[src/rtl/ram_req_bridge_pkg.sv]
// Shared definitions for the line-RAM request bridge and its merge helper.
// No logic; latency n/a; backpressure n/a.
// Holds RAM geometry defaults and the bridge FSM state encoding.
package ram_req_bridge_pkg;

    localparam int RAM_DW = 128;
    localparam int RAM_AW = 16;

    typedef enum logic [1:0] {
        ST_IDLE   = 2'd0,
        ST_RDWAIT = 2'd1,
        ST_RESP   = 2'd2
    } state_e;

endpackage

[src/rtl/ram_strb_merge.sv]
// Per-byte mux: strobed bytes from i_new, others from i_old.
// Purely combinational, zero latency; no backpressure.
// Shared with the store buffer, so it stays free of any bridge state.
module ram_strb_merge #(
    parameter int DW = 128,
    parameter int SW = DW / 8
) (
    input  logic [SW-1:0] i_strb,
    input  logic [DW-1:0] i_new,
    input  logic [DW-1:0] i_old,
    output logic [DW-1:0] o_merged
);

    for (genvar g = 0; g < SW; g++) begin : g_byte
        assign o_merged[8*g +: 8] = i_strb[g] ? i_new[8*g +: 8] : i_old[8*g +: 8];
    end

endmodule

[src/rtl/ram_req_bridge.sv]
// Valid/ready front-end for the 128-bit line RAM; partial writes become read-modify-write.
// Latency: full write response at accept+1, read and partial write at accept+2.
// One request outstanding; req_ready drops while a RAM read is in flight or a response is stalled.
module ram_req_bridge
    import ram_req_bridge_pkg::*;
#(
    parameter int DW = RAM_DW,
    parameter int AW = RAM_AW
) (
    input  logic              clk,
    input  logic              rst_n,
    input  logic              req_valid,
    output logic              req_ready,
    input  logic              req_wen,
    input  logic [AW-1:0]     req_addr,
    input  logic [DW-1:0]     req_wdata,
    input  logic [DW/8-1:0]   req_wstrb,
    output logic              resp_valid,
    input  logic              resp_ready,
    output logic              resp_wen,
    output logic [DW-1:0]     resp_rdata,
    output logic [AW-1:0]     ram_addr,
    output logic              ram_ren,
    output logic              ram_wen,
    output logic [DW-1:0]     ram_wdata,
    input  logic [DW-1:0]     ram_rdata
);

    localparam int SW = DW / 8;

    state_e          r_state;
    state_e          w_next;
    logic [AW-1:0]   r_addr;
    logic            r_wen;
    logic [DW-1:0]   r_wdata;
    logic [SW-1:0]   r_wstrb;
    logic            r_resp_wen;
    logic [DW-1:0]   r_resp_rdata;

    logic            w_accept;
    logic            w_full;
    logic [DW-1:0]   w_merged;

    assign req_ready  = (r_state == ST_IDLE) | ((r_state == ST_RESP) & resp_ready);
    assign w_accept   = req_valid & req_ready;
    assign w_full     = req_wen & (&req_wstrb);
    assign resp_valid = (r_state == ST_RESP);
    assign resp_wen   = r_resp_wen;
    assign resp_rdata = r_resp_rdata;

    // Merge latched write bytes over the line returned by the RDWAIT read.
    ram_strb_merge #(
        .DW (DW),
        .SW (SW)
    ) u_merge (
        .i_strb   (r_wstrb),
        .i_new    (r_wdata),
        .i_old    (ram_rdata),
        .o_merged (w_merged)
    );

    always_comb begin
        w_next    = r_state;
        ram_ren   = 1'b0;
        ram_wen   = 1'b0;
        ram_addr  = r_addr;
        ram_wdata = r_wdata;

        if (w_accept) begin
            ram_addr = req_addr;
            if (w_full) begin
                ram_wen   = 1'b1;
                ram_wdata = req_wdata;
                w_next    = ST_RESP;
            end else begin
                ram_ren = 1'b1;
                w_next  = ST_RDWAIT;
            end
        end else begin
            case (r_state)
                ST_IDLE: begin
                end
                ST_RDWAIT: begin
                    ram_wen   = r_wen;
                    ram_wdata = w_merged;
                    w_next    = ST_RESP;
                end
                ST_RESP: begin
                    if (resp_ready) begin
                        w_next = ST_IDLE;
                    end
                end
                default: begin
                    w_next = ST_IDLE;
                end
            endcase
        end

        // Keeps a half-finished RMW from landing while reset is held.
        if (!rst_n) begin
            ram_ren = 1'b0;
            ram_wen = 1'b0;
            w_next  = ST_IDLE;
        end
    end

    always_ff @(posedge clk) begin
        if (!rst_n) begin
            r_state      <= ST_IDLE;
            r_addr       <= '0;
            r_wen        <= 1'b0;
            r_wdata      <= '0;
            r_wstrb      <= '0;
            r_resp_wen   <= 1'b0;
            r_resp_rdata <= '0;
        end else begin
            r_state <= w_next;
            if (w_accept) begin
                r_addr     <= req_addr;
                r_wen      <= req_wen;
                r_wdata    <= req_wdata;
                r_wstrb    <= req_wstrb;
                r_resp_wen <= req_wen;
                if (w_full) begin
                    r_resp_rdata <= req_wdata;
                end
            end else if (r_state == ST_RDWAIT) begin
                r_resp_rdata <= r_wen ? w_merged : ram_rdata;
            end
        end
    end

endmodule

[config.mk]
export PLATFORM = asap7
export DESIGN_NAME = ram_req_bridge
export DESIGN_NICKNAME = d
export VERILOG_FILES = /design/src/rtl/ram_req_bridge_pkg.sv /design/src/rtl/ram_strb_merge.sv /design/src/rtl/ram_req_bridge.sv
export SDC_FILE = /design/constraint.sdc
export NUM_CORES = 1
export LEC_CHECK = 0
export BUFFER_PORTS_ARGS = -buffer_cell BUFx2_ASAP7_75t_R
export CELL_PAD_IN_SITES_DETAIL_PLACEMENT = 1
export CELL_PAD_IN_SITES_GLOBAL_PLACEMENT = 2
export CORE_AREA = 0.5 0.5 29.6 29.8
export CORNER = TC
export DETAILED_ROUTE_END_ITERATION = 12
export DIE_AREA = 0 0 30.1 30.3
export GPL_TIMING_DRIVEN = 0
export PLACE_DENSITY_LB_ADDON = 0.05
export SYNTH_ARGS = -nofsm -noshare
export SYNTH_HDL_FRONTEND = slang
export SYNTH_SLANG_ARGS = --single-unit
[constraint.sdc]
# times in ps, capacitances in fF
create_clock -name clk -period 415 [get_ports clk]
set_input_delay 41.5 -clock clk [delete_from_list [all_inputs] [get_ports clk]]
set_output_delay 41.5 -clock clk [all_outputs]
set_load 5 [all_outputs]
==> results of run 1 <==
synth_stat cells:
cell,count
OA21x2,131
DFFHQNx1,291
NOR3x1,128
INVx1,276
AND3x1,6
BUFx3,40
NAND2x1,130
AND2x2,276
BUFx2,248
AND4x1,5
OR2x2,17
NOR2x1,145
NAND3x1,1
BUFx6f,4
NAND3x2,1
AO21x1,126
OA33x2,128
OAI21x1,129
OA211x2,401
OR3x1,128
AO21x2,19
BUFx4f,7
flip-flops by register name, summed over array words and instances, names as in the netlist:
register	count
resp_rdata	128
r_state	2
resp_wen	1
r_wdata	128
r_wstrb	16
r_addr	16
what timing repair did:
item                       in CTS  in global routing
resized for setup             194                 55
setup endpoints to repair     128                144
cloned                          3                  5
hold buffers                  277                 15
setup buffers                   8                  5
pin swaps                       3                  2
hold endpoints to repair      228                 15
worst max-delay path, cell delays in order (launching register included):
cell and delay [ps]:
DFFHQNx1 60, OA211x2 51, NAND3x2 23, BUFx3 26, BUFx12f 20, BUFx4 32
OA33x2 28, OAI21x1 12, BUFx3 26
cell families after synthesis:
logic type / synth area share [%]
AO/OA/AOI/OAI: 34.5
AND/OR/NAND/NOR: 26.8
flip-flops: 27.4
buffers and inverters: 11.3
per-stage QoR:
| step | setup TNS [ps] | setup WS (ps) |
|---|---|---|
| 2_1_floorplan | 0 | 115 |
| 3_3_place_gp | 0 | 47.6 |
| 3_5_place_dp | 0 | 48.3 |
| 4_1_cts | -369 | -8.05 |
| 5_1_grt | -1082 | -16.2 |
| 6_report | -18.2 | -2.90 |
power by group:
| part | total [µW] | internal (µW) | switching [µW] | leakage (µW) |
|---|---|---|---|---|
| clock network | 777 | 442 | 335 | 0.0137 |
| logic | 998 | 458 | 540 | 0.297 |
| registers | 976 | 914 | 62.4 | 0.0654 |
final timing paths:
| kind | endpoint | from | slack [ps] |
|---|---|---|---|
| max | ram_wdata[107] | r_state[0] | -3 |
| min | r_wdata[103] | req_wdata[103] | 3 |
| max reg2reg | resp_rdata[41] | r_state[0] | 72 |
| min reg2reg | r_state[1] | r_state[0] | 87 |
layout make-up:
class	instances	area, µm²
multi-input combinational	1771	190
clock buffer	34	8.79
clock inverter	1	0.0729
buffer	298	26.2
tap	271	7.90
fill	6122	450
inverter	276	12.1
timing repair buffer	881	67.6
sequential	291	84.9
cell usage in the layout (no fill, tap or decap), types with 126 or more instances in the layout:
cell type	netlist	routed
INVx1	276	272
NOR2x1	145	145
NOR3x1	128	128
NAND2x1	130	129
OA211x2	401	401
BUFx3	40	184
DFFHQNx1	291	291
OR3x1	128	128
AND2x2	276	276
OA33x2	128	128
OAI21x1	129	129
OA21x2	131	131
AO21x1	126	126
BUFx2	248	947
metal layers:
layer / wire [µm] / global-route usage (%)
M2: 4580 / 34.3
M3: 5680 / 30.7
M4: 1190 / 4.43
M5: 428 / 3.31
M6: 2 / 0
M7: 0 / 0
==> results.md, run 1 <==
Place:
- After detailed placement, the total cell area comes to 359 µm².
- The count of buffers from port buffering is 568.
- The estimated wirelength of the detail-placed design is 8.82 mm.
- Routability-driven placement finished with a final weighted congestion of 0.595.
- Once placement completed, the tool counted placed cells totaling 3476.

Detailed routing:
- The final layout contains routed wiring with a total length of 11.9 mm.
- The via-per-instance ratio is 7.93.
- The residual DRC count is 0.
- The vias after detailed routing is 30300.
- The per-cell routed wire length is 3.11 µm.
- For this run, the detailed router's first-pass iteration total came to 5.
- Once detail routing completed, the nets flagged for antenna violations numbered 0.
- For this block, the initial DRC count from the detailed router was 675.

STA:
- The final number of max-transition violations is 0.
- The worst setup margin is -2.90 ps.
- Hold timing on the final database bottoms out at a slack of 3.28 ps.
- The worst relative slew slack is 67.7%.
- The setup skew after layout is 8.46 ps.
- The count of endpoints failing setup in the final report is 17.
- Setup repair after global routing could not meet its margin everywhere.
- The final critical delay including setup and external delays is 418 ps.
- The final critical path takes up 101% of the cycle.
- The final hold violation count is 0.
- For the pin with the worst max-slew slack, the measured transition is 103 ps.
- The maximum achievable frequency is 2390 MHz.

Layout:
- The final layout contains 3832 nets.
- The number of cells in the finished layout apart from fillers is 3823.
- The antenna cell count is 0.
- Compared with the post-synthesis result, the final layout area differs by 28.3%.
- The post-layout instance area is 397 µm².
- The fraction of final layout cells sized beyond drive strength 1 is 61.7%.
- Measured on the finished design, the core utilization comes to 46.9%.

Clock network:
- The clock tree buffer depth is 3.
- The root buffer cell is BUFx8.
- The H-tree depth reported by CTS is 1.
- The number of CTS-inserted buffers is 20.
- Clock-pin slew was measured on the worst setup and hold paths at 16 ps.
- Clock tree synthesis found a total of 291 sinks.
- The CTS tree is done.
- The insertion delay of the later-clocked pin in the worst-skew pair is 94 ps.

GRT:
- The global-route wire length before repair is 16.9 mm.
- Entering global routing, the biggest net connects 21 pins.
- The leftover overflow at the end of global routing is 0.
- The global-route usage over all layers is 15.0%.
- The via count of the first global-routing pass was 28400.

Min path:
- The type of the most critical hold path is primary input to flop.
- The hold-critical path depth is 3.

Logic synthesis:
- The number of synthesized register bits is 291.
- The area of the mapped netlist is 310 µm².
- The average instance in the mapped netlist occupies 0.117 µm².
- In this run, distinct cell masters in the synthesized netlist total 22.
- The total nets after synthesis is 2930.
- For this run, the number of Yosys warnings is 1.
- In the post-synthesis netlist, the biggest area contributors are DFFHQNx1, OA211x2, AND2x2.
- In this run the biggest area consumer among cell types represents 27.4% of the synthesized area.
- The count of mapped cells out of synthesis is 2637.
- Summing the sequential cell areas from Yosys gives 27.4% of the chip area.
- Of all cell types, the one taking the most synthesized area is DFFHQNx1.

Setup path:
- The kind of start point of the critical path is a flop.
- Along the worst path, the maximum fanout reaches 10.
- The required time of the critical path is 374 ps.
- The critical path in this run is classified as flop to output pin.
- The depth of the most critical reg-to-reg path is 7.
- The element type at the critical path end is an output pin.
- At the worst endpoint, the arrival time is 376 ps.

Floorplan:
- The floorplan has 108 rows.
- The starting density of the core is 36.5%.
- During I/O placement, the number of pins put on the boundary was 570.
- The die footprint is 912 µm².
- The area of the placeable core is 847 µm².
- The y dimension of the die is 30.3 µm.
- The width of the die is 30.1 µm.

Power and ir drop:
- The standby leakage power is 0.376 µW.
- Power spread over the standard cell area amounts to 6920 nW/µm².
- The maximum vdd ir drop is 3.11 mV.
- Total power for the finished layout comes to 2750 µW.

Outcome:
- The final reports fail on negative setup slack.
- The flow ran to the end, but the final reports show violations.

Run:
- The max-capacitance violation count is 0.
Note: power is estimated with default switching activity, not from simulation.
==> run 2: changes to the inputs <==
- HOLD_SLACK_MARGIN: not set -> 12.0
==> run 2 against run 1 <==
The run still ends with negative setup slack unresolved. Non-clock buffer count rose by 55. Register-to-register slack improved by 3 ps. Worst hold slack better by 12 ps. Flip-flop and latch count did not move. First-iteration DRC count unchanged. Sequential share of layout area shrank 0.22 points. Sequential power is essentially flat. Design area is 1.1% higher. Global-route usage increased by 0.18 points. Utilization up 0.49 points. Die area unchanged. Critical path type unchanged. Largest cell class unchanged.
==> results.md, run 2 (synthesized netlist as in run 1, its figures left out) <==
Outcome:
- The checks that failed: negative setup slack.
- The flow ran to the end, but the final reports show violations.

GRT:
- The global-route wire length before repair was 17.1 mm (+1.2%).
- The largest net degree at the start of global routing came to 21 (unchanged).
- The global-route usage over all layers came to 15.2% (+0.18 points).
- The via count of the first global-routing pass is 28800 (+1.4%).
- The leftover overflow at the end of global routing is 0 (unchanged).

Place:
- The cell area after placement is 359 µm² (unchanged).
- The count of placed standard cells including taps is 3476 (unchanged).
- The last weighted congestion value of the routability-driven placer is 0.595 (unchanged).
- The count of buffers from port buffering is 568 (unchanged).
- The pre-CTS worst setup slack is 48.3 ps (unchanged).
- The estimated wirelength of the detail-placed design is 8.82 mm (unchanged).

STA:
- The final number of max-transition violations is 0 (unchanged).
- The final hold violation count is 0 (unchanged).
- Setup repair after global routing could not meet its margin everywhere.
- The maximum achievable frequency is 2400 MHz (+0.44%).
- The worst setup margin is -1.08 ps (+1.81 ps).
- The ratio of final minimum period to clock period is 100% (-0.44 points).
- The setup skew after layout is 8.41 ps (-0.0507 ps).
- The measured slew at the worst slew-check pin came to 102 ps (-1.27 ps).
- The count of endpoints failing setup in the final report is 2 (-15).
- The worst relative slew slack is 68.1% (+0.40 points).
- The final critical delay including setup and external delays came to 416 ps (-1.81 ps).

Detailed routing:
- The violation count after the first detailed-route iteration is 675 (unchanged).
- The count of antenna-violating nets left after detailed routing came to 0 (unchanged).
- The vias after detailed routing was 30500 (+0.76%).
- The wire length after detailed routing is 12.0 mm (+0.93%).
- The number of detailed-route iterations in the first pass is 5 (unchanged).
- The via-per-instance ratio is 7.87 (-0.67%).
- The per-cell routed wire length is 3.09 µm (-0.50%).
- The residual DRC count is 0 (unchanged).

Setup path:
- For this design, the slowest cell found on the critical path is DFFHQNx1.
- The category of the critical setup timing path is flop to output pin.
- The setup slack of the worst register-to-register path is 75 ps (+3 ps).
- The kind of start point of the critical path is a flop.
- The arrival time at the worst endpoint is 375 ps (-2 ps).
- The largest fanout on the critical path is 10 (unchanged).
- The delay of the slowest critical-path stage is 60 ps (about the same).
- The worst setup path is captured at an output pin.
- The signal on the critical path passes through OA211x2 -> NAND3x2 -> OAI21x1 -> BUFx6f -> BUFx6f -> OAI21x1 -> BUFx3.
- The required time of the critical path is 374 ps (about the same).

Layout:
- The fraction of final layout cells sized beyond drive strength 1 is 62.3% (+0.56 points).
- The layout net count came to 3887 (+1.4%).
- From synthesis to final layout, the design area changed by 29.7%.
- Leaving out fill and tap cells, the most frequent cells in the layout are BUFx2, OA211x2, DFFHQNx1, AND2x2, INVx1.
- The number of cells in the finished layout apart from fillers is 3878 (+1.4%).
- The post-layout instance area is 401 µm² (+1.1%).
- The antenna cell count came to 0 (unchanged).
- The most common cell after layout, fill and taps aside is BUFx2.

Floorplan:
- The die footprint was 912 µm² (unchanged).
- The y dimension of the die came to 30.3 µm (unchanged).
- The area of the placeable core is 847 µm² (unchanged).
- The starting density of the core came to 36.5% (unchanged).
- The width of the die is 30.1 µm (unchanged).
- The number of I/O pins is 570 (unchanged).
- The placement row count was 108 (unchanged).

Clock network:
- TritonCTS built the clock tree.
- The clock transition at the register clock pins on the worst setup and hold paths after CTS is 19 ps (+3 ps).
- The insertion delay of the later-clocked pin in the worst-skew pair is 92 ps (about the same).
- The number of CTS-inserted buffers is 20 (unchanged).
- CTS placed an instance of BUFx8 at the clock tree root.
- The H-tree depth reported by CTS is 1 (unchanged).
- The number of clock sinks seen by CTS is 291 (unchanged).
- The clock tree buffer depth is 3 (unchanged).

Min path:
- The type of the most critical hold path is primary input to flop.

Power and ir drop:
- The total power density per cell area is 6880 nW/µm² (-0.60%).
- The standby leakage power is 0.380 µW (+1.1%).
- The maximum vdd ir drop is 3.11 mV (+0.25%).

Run:
- The max-capacitance violation count is 0 (unchanged).
-- run 2: worst max-delay path: cells and delay by family, from the launching register on --
| family | cells | cell delay, ps |
|---|---|---|
| AOI/OAI and AO/OA | 3 | 100 |
| buffers and inverters | 3 | 94 |
| DFF | 1 | 60 |
| and+or+nand+nor | 1 | 23 |
-- run 2: path summary, 6_finish.rpt --
path | startpoint | to | cells after the start
max | r_state[0] | ram_wdata[61] | 7
min | req_wdata[85] | r_wdata[85] | 4
max reg2reg | r_state[0] | r_wdata[23] | 8
min reg2reg | r_state[0] | r_state[1] | 2
-- run 2: power breakdown --
part / total, µW / internal, µW / switching, µW
registers: 976 / 914 / 62.4
logic: 1010 / 468 / 544
clock network: 775 / 442 / 333
-- run 2: per-layer routing --
metal / wire, µm / part of all wire, % / track usage (%) / vias to the layer above
M1: - / - / - / 11300
M2: 4580 / 38 / 34.5 / 16900
M3: 5750 / 48 / 31.2 / 2004
M4: 1210 / 10 / 4.55 / 414
M5: 458 / 3.8 / 3.41 / 6
M6: 0 / 0 / 0 / 0
M7: 0 / 0 / 0 / -
-- run 2: final cells by class --
type,instances,area (µm²)
fill,6191,446
multi-input combinational,1771,190
sequential,291,84.9
timing repair buffer,936,72.0
buffer,298,25.9
inverter,276,12.1
clock buffer,34,8.79
tap,271,7.90
clock inverter,1,0.0729
-- run 2: through the flow --
step / power (µW) / hold WS (ps) / TNS, ps / utilization, %
floorplan: 1660 / 60.9 / 0 / -
global placement: 1900 / 79.2 / 0 / 42.4
detailed placement: 1910 / 79.7 / 0 / 42.4
CTS: 2760 / 12.1 / -369 / 47.0
global route: 2830 / 12.1 / -1077 / 47.4
finish: 2760 / 15.1 / -1.19 / 47.4
-- run 2: timing repair --
action | CTS | global route
resized for setup | 194 | 60
cloned | 3 | 4
hold buffers | 344 | 4
setup buffers | 8 | 5
endpoints found under the hold margin | 290 | 4
setup endpoints to repair | 128 | 144
pin swaps | 3 | 2
==> run 3: changes to the inputs <==
--- a/config.mk
+++ b/config.mk
@@ -6,11 +6,12 @@
 export NUM_CORES = 1
 export LEC_CHECK = 0
+export ABC_AREA = 1
 export BUFFER_PORTS_ARGS = -buffer_cell BUFx2_ASAP7_75t_R
 export CELL_PAD_IN_SITES_DETAIL_PLACEMENT = 1
 export CELL_PAD_IN_SITES_GLOBAL_PLACEMENT = 2
-export CORE_AREA = 0.5 0.5 29.6 29.8
+export CORE_AREA = 0.5 0.5 31.8 32
 export CORNER = TC
 export DETAILED_ROUTE_END_ITERATION = 12
-export DIE_AREA = 0 0 30.1 30.3
+export DIE_AREA = 0 0 32.3 32.5
 export GPL_TIMING_DRIVEN = 0
 export HOLD_SLACK_MARGIN = 12.0
@@ -18,3 +19,5 @@
 export SYNTH_ARGS = -nofsm -noshare
 export SYNTH_HDL_FRONTEND = slang
+export SYNTH_HIERARCHICAL = 1
+export SYNTH_MINIMUM_KEEP_SIZE = 0
 export SYNTH_SLANG_ARGS = --single-unit
==> constraint.sdc (replaced) <==
# times in ps, capacitances in fF
create_clock -name clk -period 415 [get_ports clk]
set_input_delay 41.5 -clock clk [delete_from_list [all_inputs] [get_ports clk]]
set_output_delay 41.5 -clock clk [all_outputs]
set_load 1 [all_outputs]
==> run 3 against run 2 <==
The flow still finishes with violations (negative setup slack). Register-to-register slack got worse by 35 ps. Total power increased by 2.4%. Combinational power increased by 9.9%. Utilization increased by 1.3 points. Cell count increased by 24%. Clock power increased by 2%. Clock-buffer cell count decreased by 2. Worst hold slack got worse by 0.10 ps. Critical path depth increased by 4. Critical path type unchanged.
==> results.md, run 3 <==
Outcome:
- The run finished, with violations left.
- The final reports fail on negative setup slack.

Power and ir drop:
- The internal power consumption is 1820 µW (-0.12%).
- The clock group share of total power is 27.9% (about the same).
- The maximum vdd ir drop was 3.29 mV (+5.8%).
- The total power density per cell area is 5950 nW/µm² (-14%).
- The switching share of power is 35.6% (+1.6 points).
- The sequential power share is 32.8% (-2.5 points).
- The combinational fraction of design power is 39.2% (+2.6 points).
- The switching component of the power is 1010 µW (+7.2%).
- The standby leakage power was 0.459 µW (+21%).

Logic synthesis:
- The total nets after synthesis is 3561 (+22%).
- The post-synthesis sequential area ratio was 23.7% (-3.7 points).
- NAND2x1 is the most common cell in the netlist.
- The share of async-settable or async-resettable flops after synthesis is 0% (unchanged).
- The biggest area contributor in the post-synthesis netlist is DFFHQNx1.
- The count of mapped cells out of synthesis came to 3268 (+24%).
- The yosys synthesis warning count came to 33 (+32).
- The number of synthesized register bits is 291 (unchanged).
- The average cell area after synthesis came to 0.110 µm² (-6.7%).
- The number of unique standard cell types used by synthesis is 23 (+4.5%).
- Yosys attributes the largest share of cell area to DFFHQNx1, AOI21x1, NAND2x1.
- The fraction of post-synthesis cell area in the top cell type by area is 23.7% (-3.7 points).
- The area of the mapped netlist was 358 µm² (+16%).
- Ranked by instance count, the synthesized netlist is headed by NAND2x1, AOI21x1, INVx1, OAI21x1, DFFHQNx1.
- The most used flip-flop cell after synthesis is DFFHQNx1.

Setup path:
- The required time of the critical path came to 374 ps (about the same).
- The worst setup path is captured at an output pin.
- The depth of the most critical reg-to-reg path is 10 (+2).
- The buffering stage count on the worst path with inverters included is 7 (+4).
- The slowest stage of the critical path is the DFFHQNx1 cell.
- The signal on the critical path passes through OAI21x1 -> INVx2 -> AND2x4 -> INVx6 -> BUFx12f -> OR4x1 -> BUFx6f -> BUFx12f -> BUFx12f -> OAI21x1 -> BUFx3.
- The dominant delay contributor by cell family on the critical path is buffers and inverters.
- The category of the critical setup timing path is flop to output pin.
- The largest fanout on the critical path was 5 (-5).
- The setup slack of the worst register-to-register path is 41 ps (-35 ps).
- In this run the critical register-to-register path is captured at resp_rdata[82].
- The start of the worst register-to-register path is r_state[0].
- The most prevalent standard cell on the critical path is BUFx12f.
- The delay of the slowest critical-path stage was 62 ps (+2 ps).
- STA classifies the critical path startpoint as a flop.
- The arrival time at the worst endpoint is 405 ps (+31 ps).
- The worst setup path startpoint is r_state[0].

Detailed routing:
- The vias after detailed routing was 33600 (+10%).
- The per-cell routed wire length was 2.70 µm (-13%).
- The violation count after the first detailed-route iteration is 325 (-52%).
- The count of antenna-violating nets left after detailed routing is 0 (unchanged).
- The number of detailed-route iterations in the first pass was 4 (-1).
- The residual DRC count came to 0 (unchanged).
- The wire length after detailed routing is 13.0 mm (+8.1%).
- The via-per-instance ratio is 7.00 (-11%).

GRT:
- The global-route wire length before repair came to 19.0 mm (+11%).
- The leftover overflow at the end of global routing came to 0 (unchanged).
- The via count of the first global-routing pass is 32900 (+14%).
- The largest net degree at the start of global routing came to 21 (unchanged).
- The global-route usage over all layers is 14.5% (-0.64 points).

Layout:
- The number of cells in the finished layout apart from fillers is 4796 (+24%).
- The library cells used most frequently in the layout, excluding fill and tap cells, are BUFx2, NAND2x1, AOI21x1, INVx1, OAI21x1.
- The most common cell after layout, fill and taps aside is BUFx2.
- The post-layout instance area came to 476 µm² (+18%).
- The layout net count was 4783 (+23%).
- The fraction of final layout cells sized beyond drive strength 1 is 41.0% (-21 points).
- The antenna cell count is 0 (unchanged).
- From synthesis to final layout, the design area changed by 32.8%.
- The final core utilization is 48.7% (+1.3 points).

STA:
- The final critical delay including setup and external delays is 447 ps (+30.9 ps).
- The worst relative slew slack was 65.3% (-2.8 points).
- The worst setup margin is -32.0 ps (-30.9 ps).
- The count of endpoints failing setup in the final report is 129 (+127).
- The worst hold slack across all endpoints came to 15.0 ps (-0.102 ps).
- The ratio of final minimum period to clock period is 108% (+7.4 points).
- The measured slew at the worst slew-check pin is 111 ps (+9.00 ps).
- The final number of max-transition violations came to 0 (unchanged).
- The maximum achievable frequency is 2240 MHz (-6.9%).
- The setup skew after layout was 14.8 ps (+6.36 ps).
- Setup repair after global routing could not meet its margin everywhere.
- The final hold violation count is 0 (unchanged).

Place:
- The count of buffers from port buffering is 568 (unchanged).
- The cell area after placement is 408 µm² (+14%).
- The count of placed standard cells including taps was 4127 (+19%).
- The estimated wirelength of the detail-placed design is 9.47 mm (+7.4%).
- The last weighted congestion value of the routability-driven placer is 0.578 (-2.9%).

Min path:
- The type of the most critical hold path is primary input to flop.
- In this run the most critical hold path is launched from ram_rdata[11].
- The hold-critical path depth is 7 (+3).
- The hold path endpoint is resp_rdata[11].

Clock network:
- The root buffer cell is BUFx8.
- The clock transition at the register clock pins on the worst setup and hold paths after CTS is 18 ps (about the same).
- The number of clock sinks seen by CTS was 291 (unchanged).
- The H-tree depth reported by CTS is 1 (unchanged).
- The number of CTS-inserted buffers is 21 (+5.0%).
- The clock tree buffer depth is 3 (unchanged).
- TritonCTS built the clock tree.
- The insertion delay of the later-clocked pin in the worst-skew pair was 101 ps (+9 ps).

Floorplan:
- The placement row count was 116 (+7.4%).
- The area of the placeable core is 978 µm² (+15%).
- The starting density of the core is 36.6% (+0.079 points).
- The width of the die is 32.3 µm (+7.3%).
- The y dimension of the die is 32.5 µm (+7.3%).
- The number of I/O pins is 570 (unchanged).
- The die footprint came to 1050 µm² (+15%).

Run:
- The max-capacitance violation count is 0 (unchanged).
## run 3: tightest hold or removal path: stages
cell	delay (ps)
BUFx2	15
BUFx2	19
AND2x2	19
AOI21x1	9
OAI21x1	10
OAI21x1	8
AOI21x1	9
## run 3: logic make-up (layout without fill, tap and decap cells)
logic type             Yosys count  in the layout  share of synthesized area [%]
and+or+nand+nor               1081           1081                           26.7
DFF                            291            291                           23.7
buffers and inverters          690           1927                           12.2
AOI/OAI and AO/OA             1206           1206                           37.5
## run 3: power groups by stage
stage | sequential [µW] | clock, µW | combinational, µW
floorplan | 953 | 0 | 707
global placement | 956 | 0 | 947
detailed placement | 957 | 0 | 954
CTS | 931 | 797 | 1100
global route | 930 | 822 | 1160
finish | 929 | 789 | 1110
## run 3: how the worst max path moves through the flow
stage	depth (start not counted)	endpoint	slack, ps
2_1_floorplan	11	ram_wdata[101]	98
3_3_place_gp	12	ram_wdata[68]	21
3_5_place_dp	12	ram_wdata[64]	21
4_1_cts	13	ram_wdata[117]	-47
5_1_grt	11	ram_wdata[50]	-50
6_report	11	ram_wdata[50]	-32
## run 3: through the flow
stage | TNS (ps) | worst slack (ps) | power, µW
finish | -3115 | -32.0 | 2830
global route | -4943 | -49.7 | 2910
CTS | -4893 | -46.8 | 2830
detailed placement | 0 | 20.9 | 1910
global placement | 0 | 21.2 | 1900
floorplan | 0 | 98.3 | 1660
## run 3: timing repair
| action | 4_1_cts | 5_1_grt |
|---|---|---|
| resized for setup | 267 | 56 |
| cloned | 21 | 4 |
| hold buffers | 584 | 1 |
| setup buffers | 16 | 10 |
| setup endpoints to repair | 131 | 139 |
| pin swaps | 5 | 3 |
| endpoints found under the hold margin | 290 | 1 |
## run 3: area by class of cell
cell class	count	area (µm²)
buffer	263	29.0
clock buffer	32	8.46
timing repair buffer	1202	94.0
sequential	291	84.9
fill	7415	502
tap	291	8.49
multi-input combinational	2287	230
clock inverter	6	0.816
inverter	424	20.3
## run 3: per-layer routing
metal	global-route usage [%]	routed length [µm]	up-vias	part of all wire (%)
M3	30.7	6370	1626	49
M5	2.59	385	0	3.0
M7	0	0	-	0
M2	33.3	5170	18600	40
M4	3.67	1040	386	8.0
M6	0	0	0	0
M1	-	-	12900	-
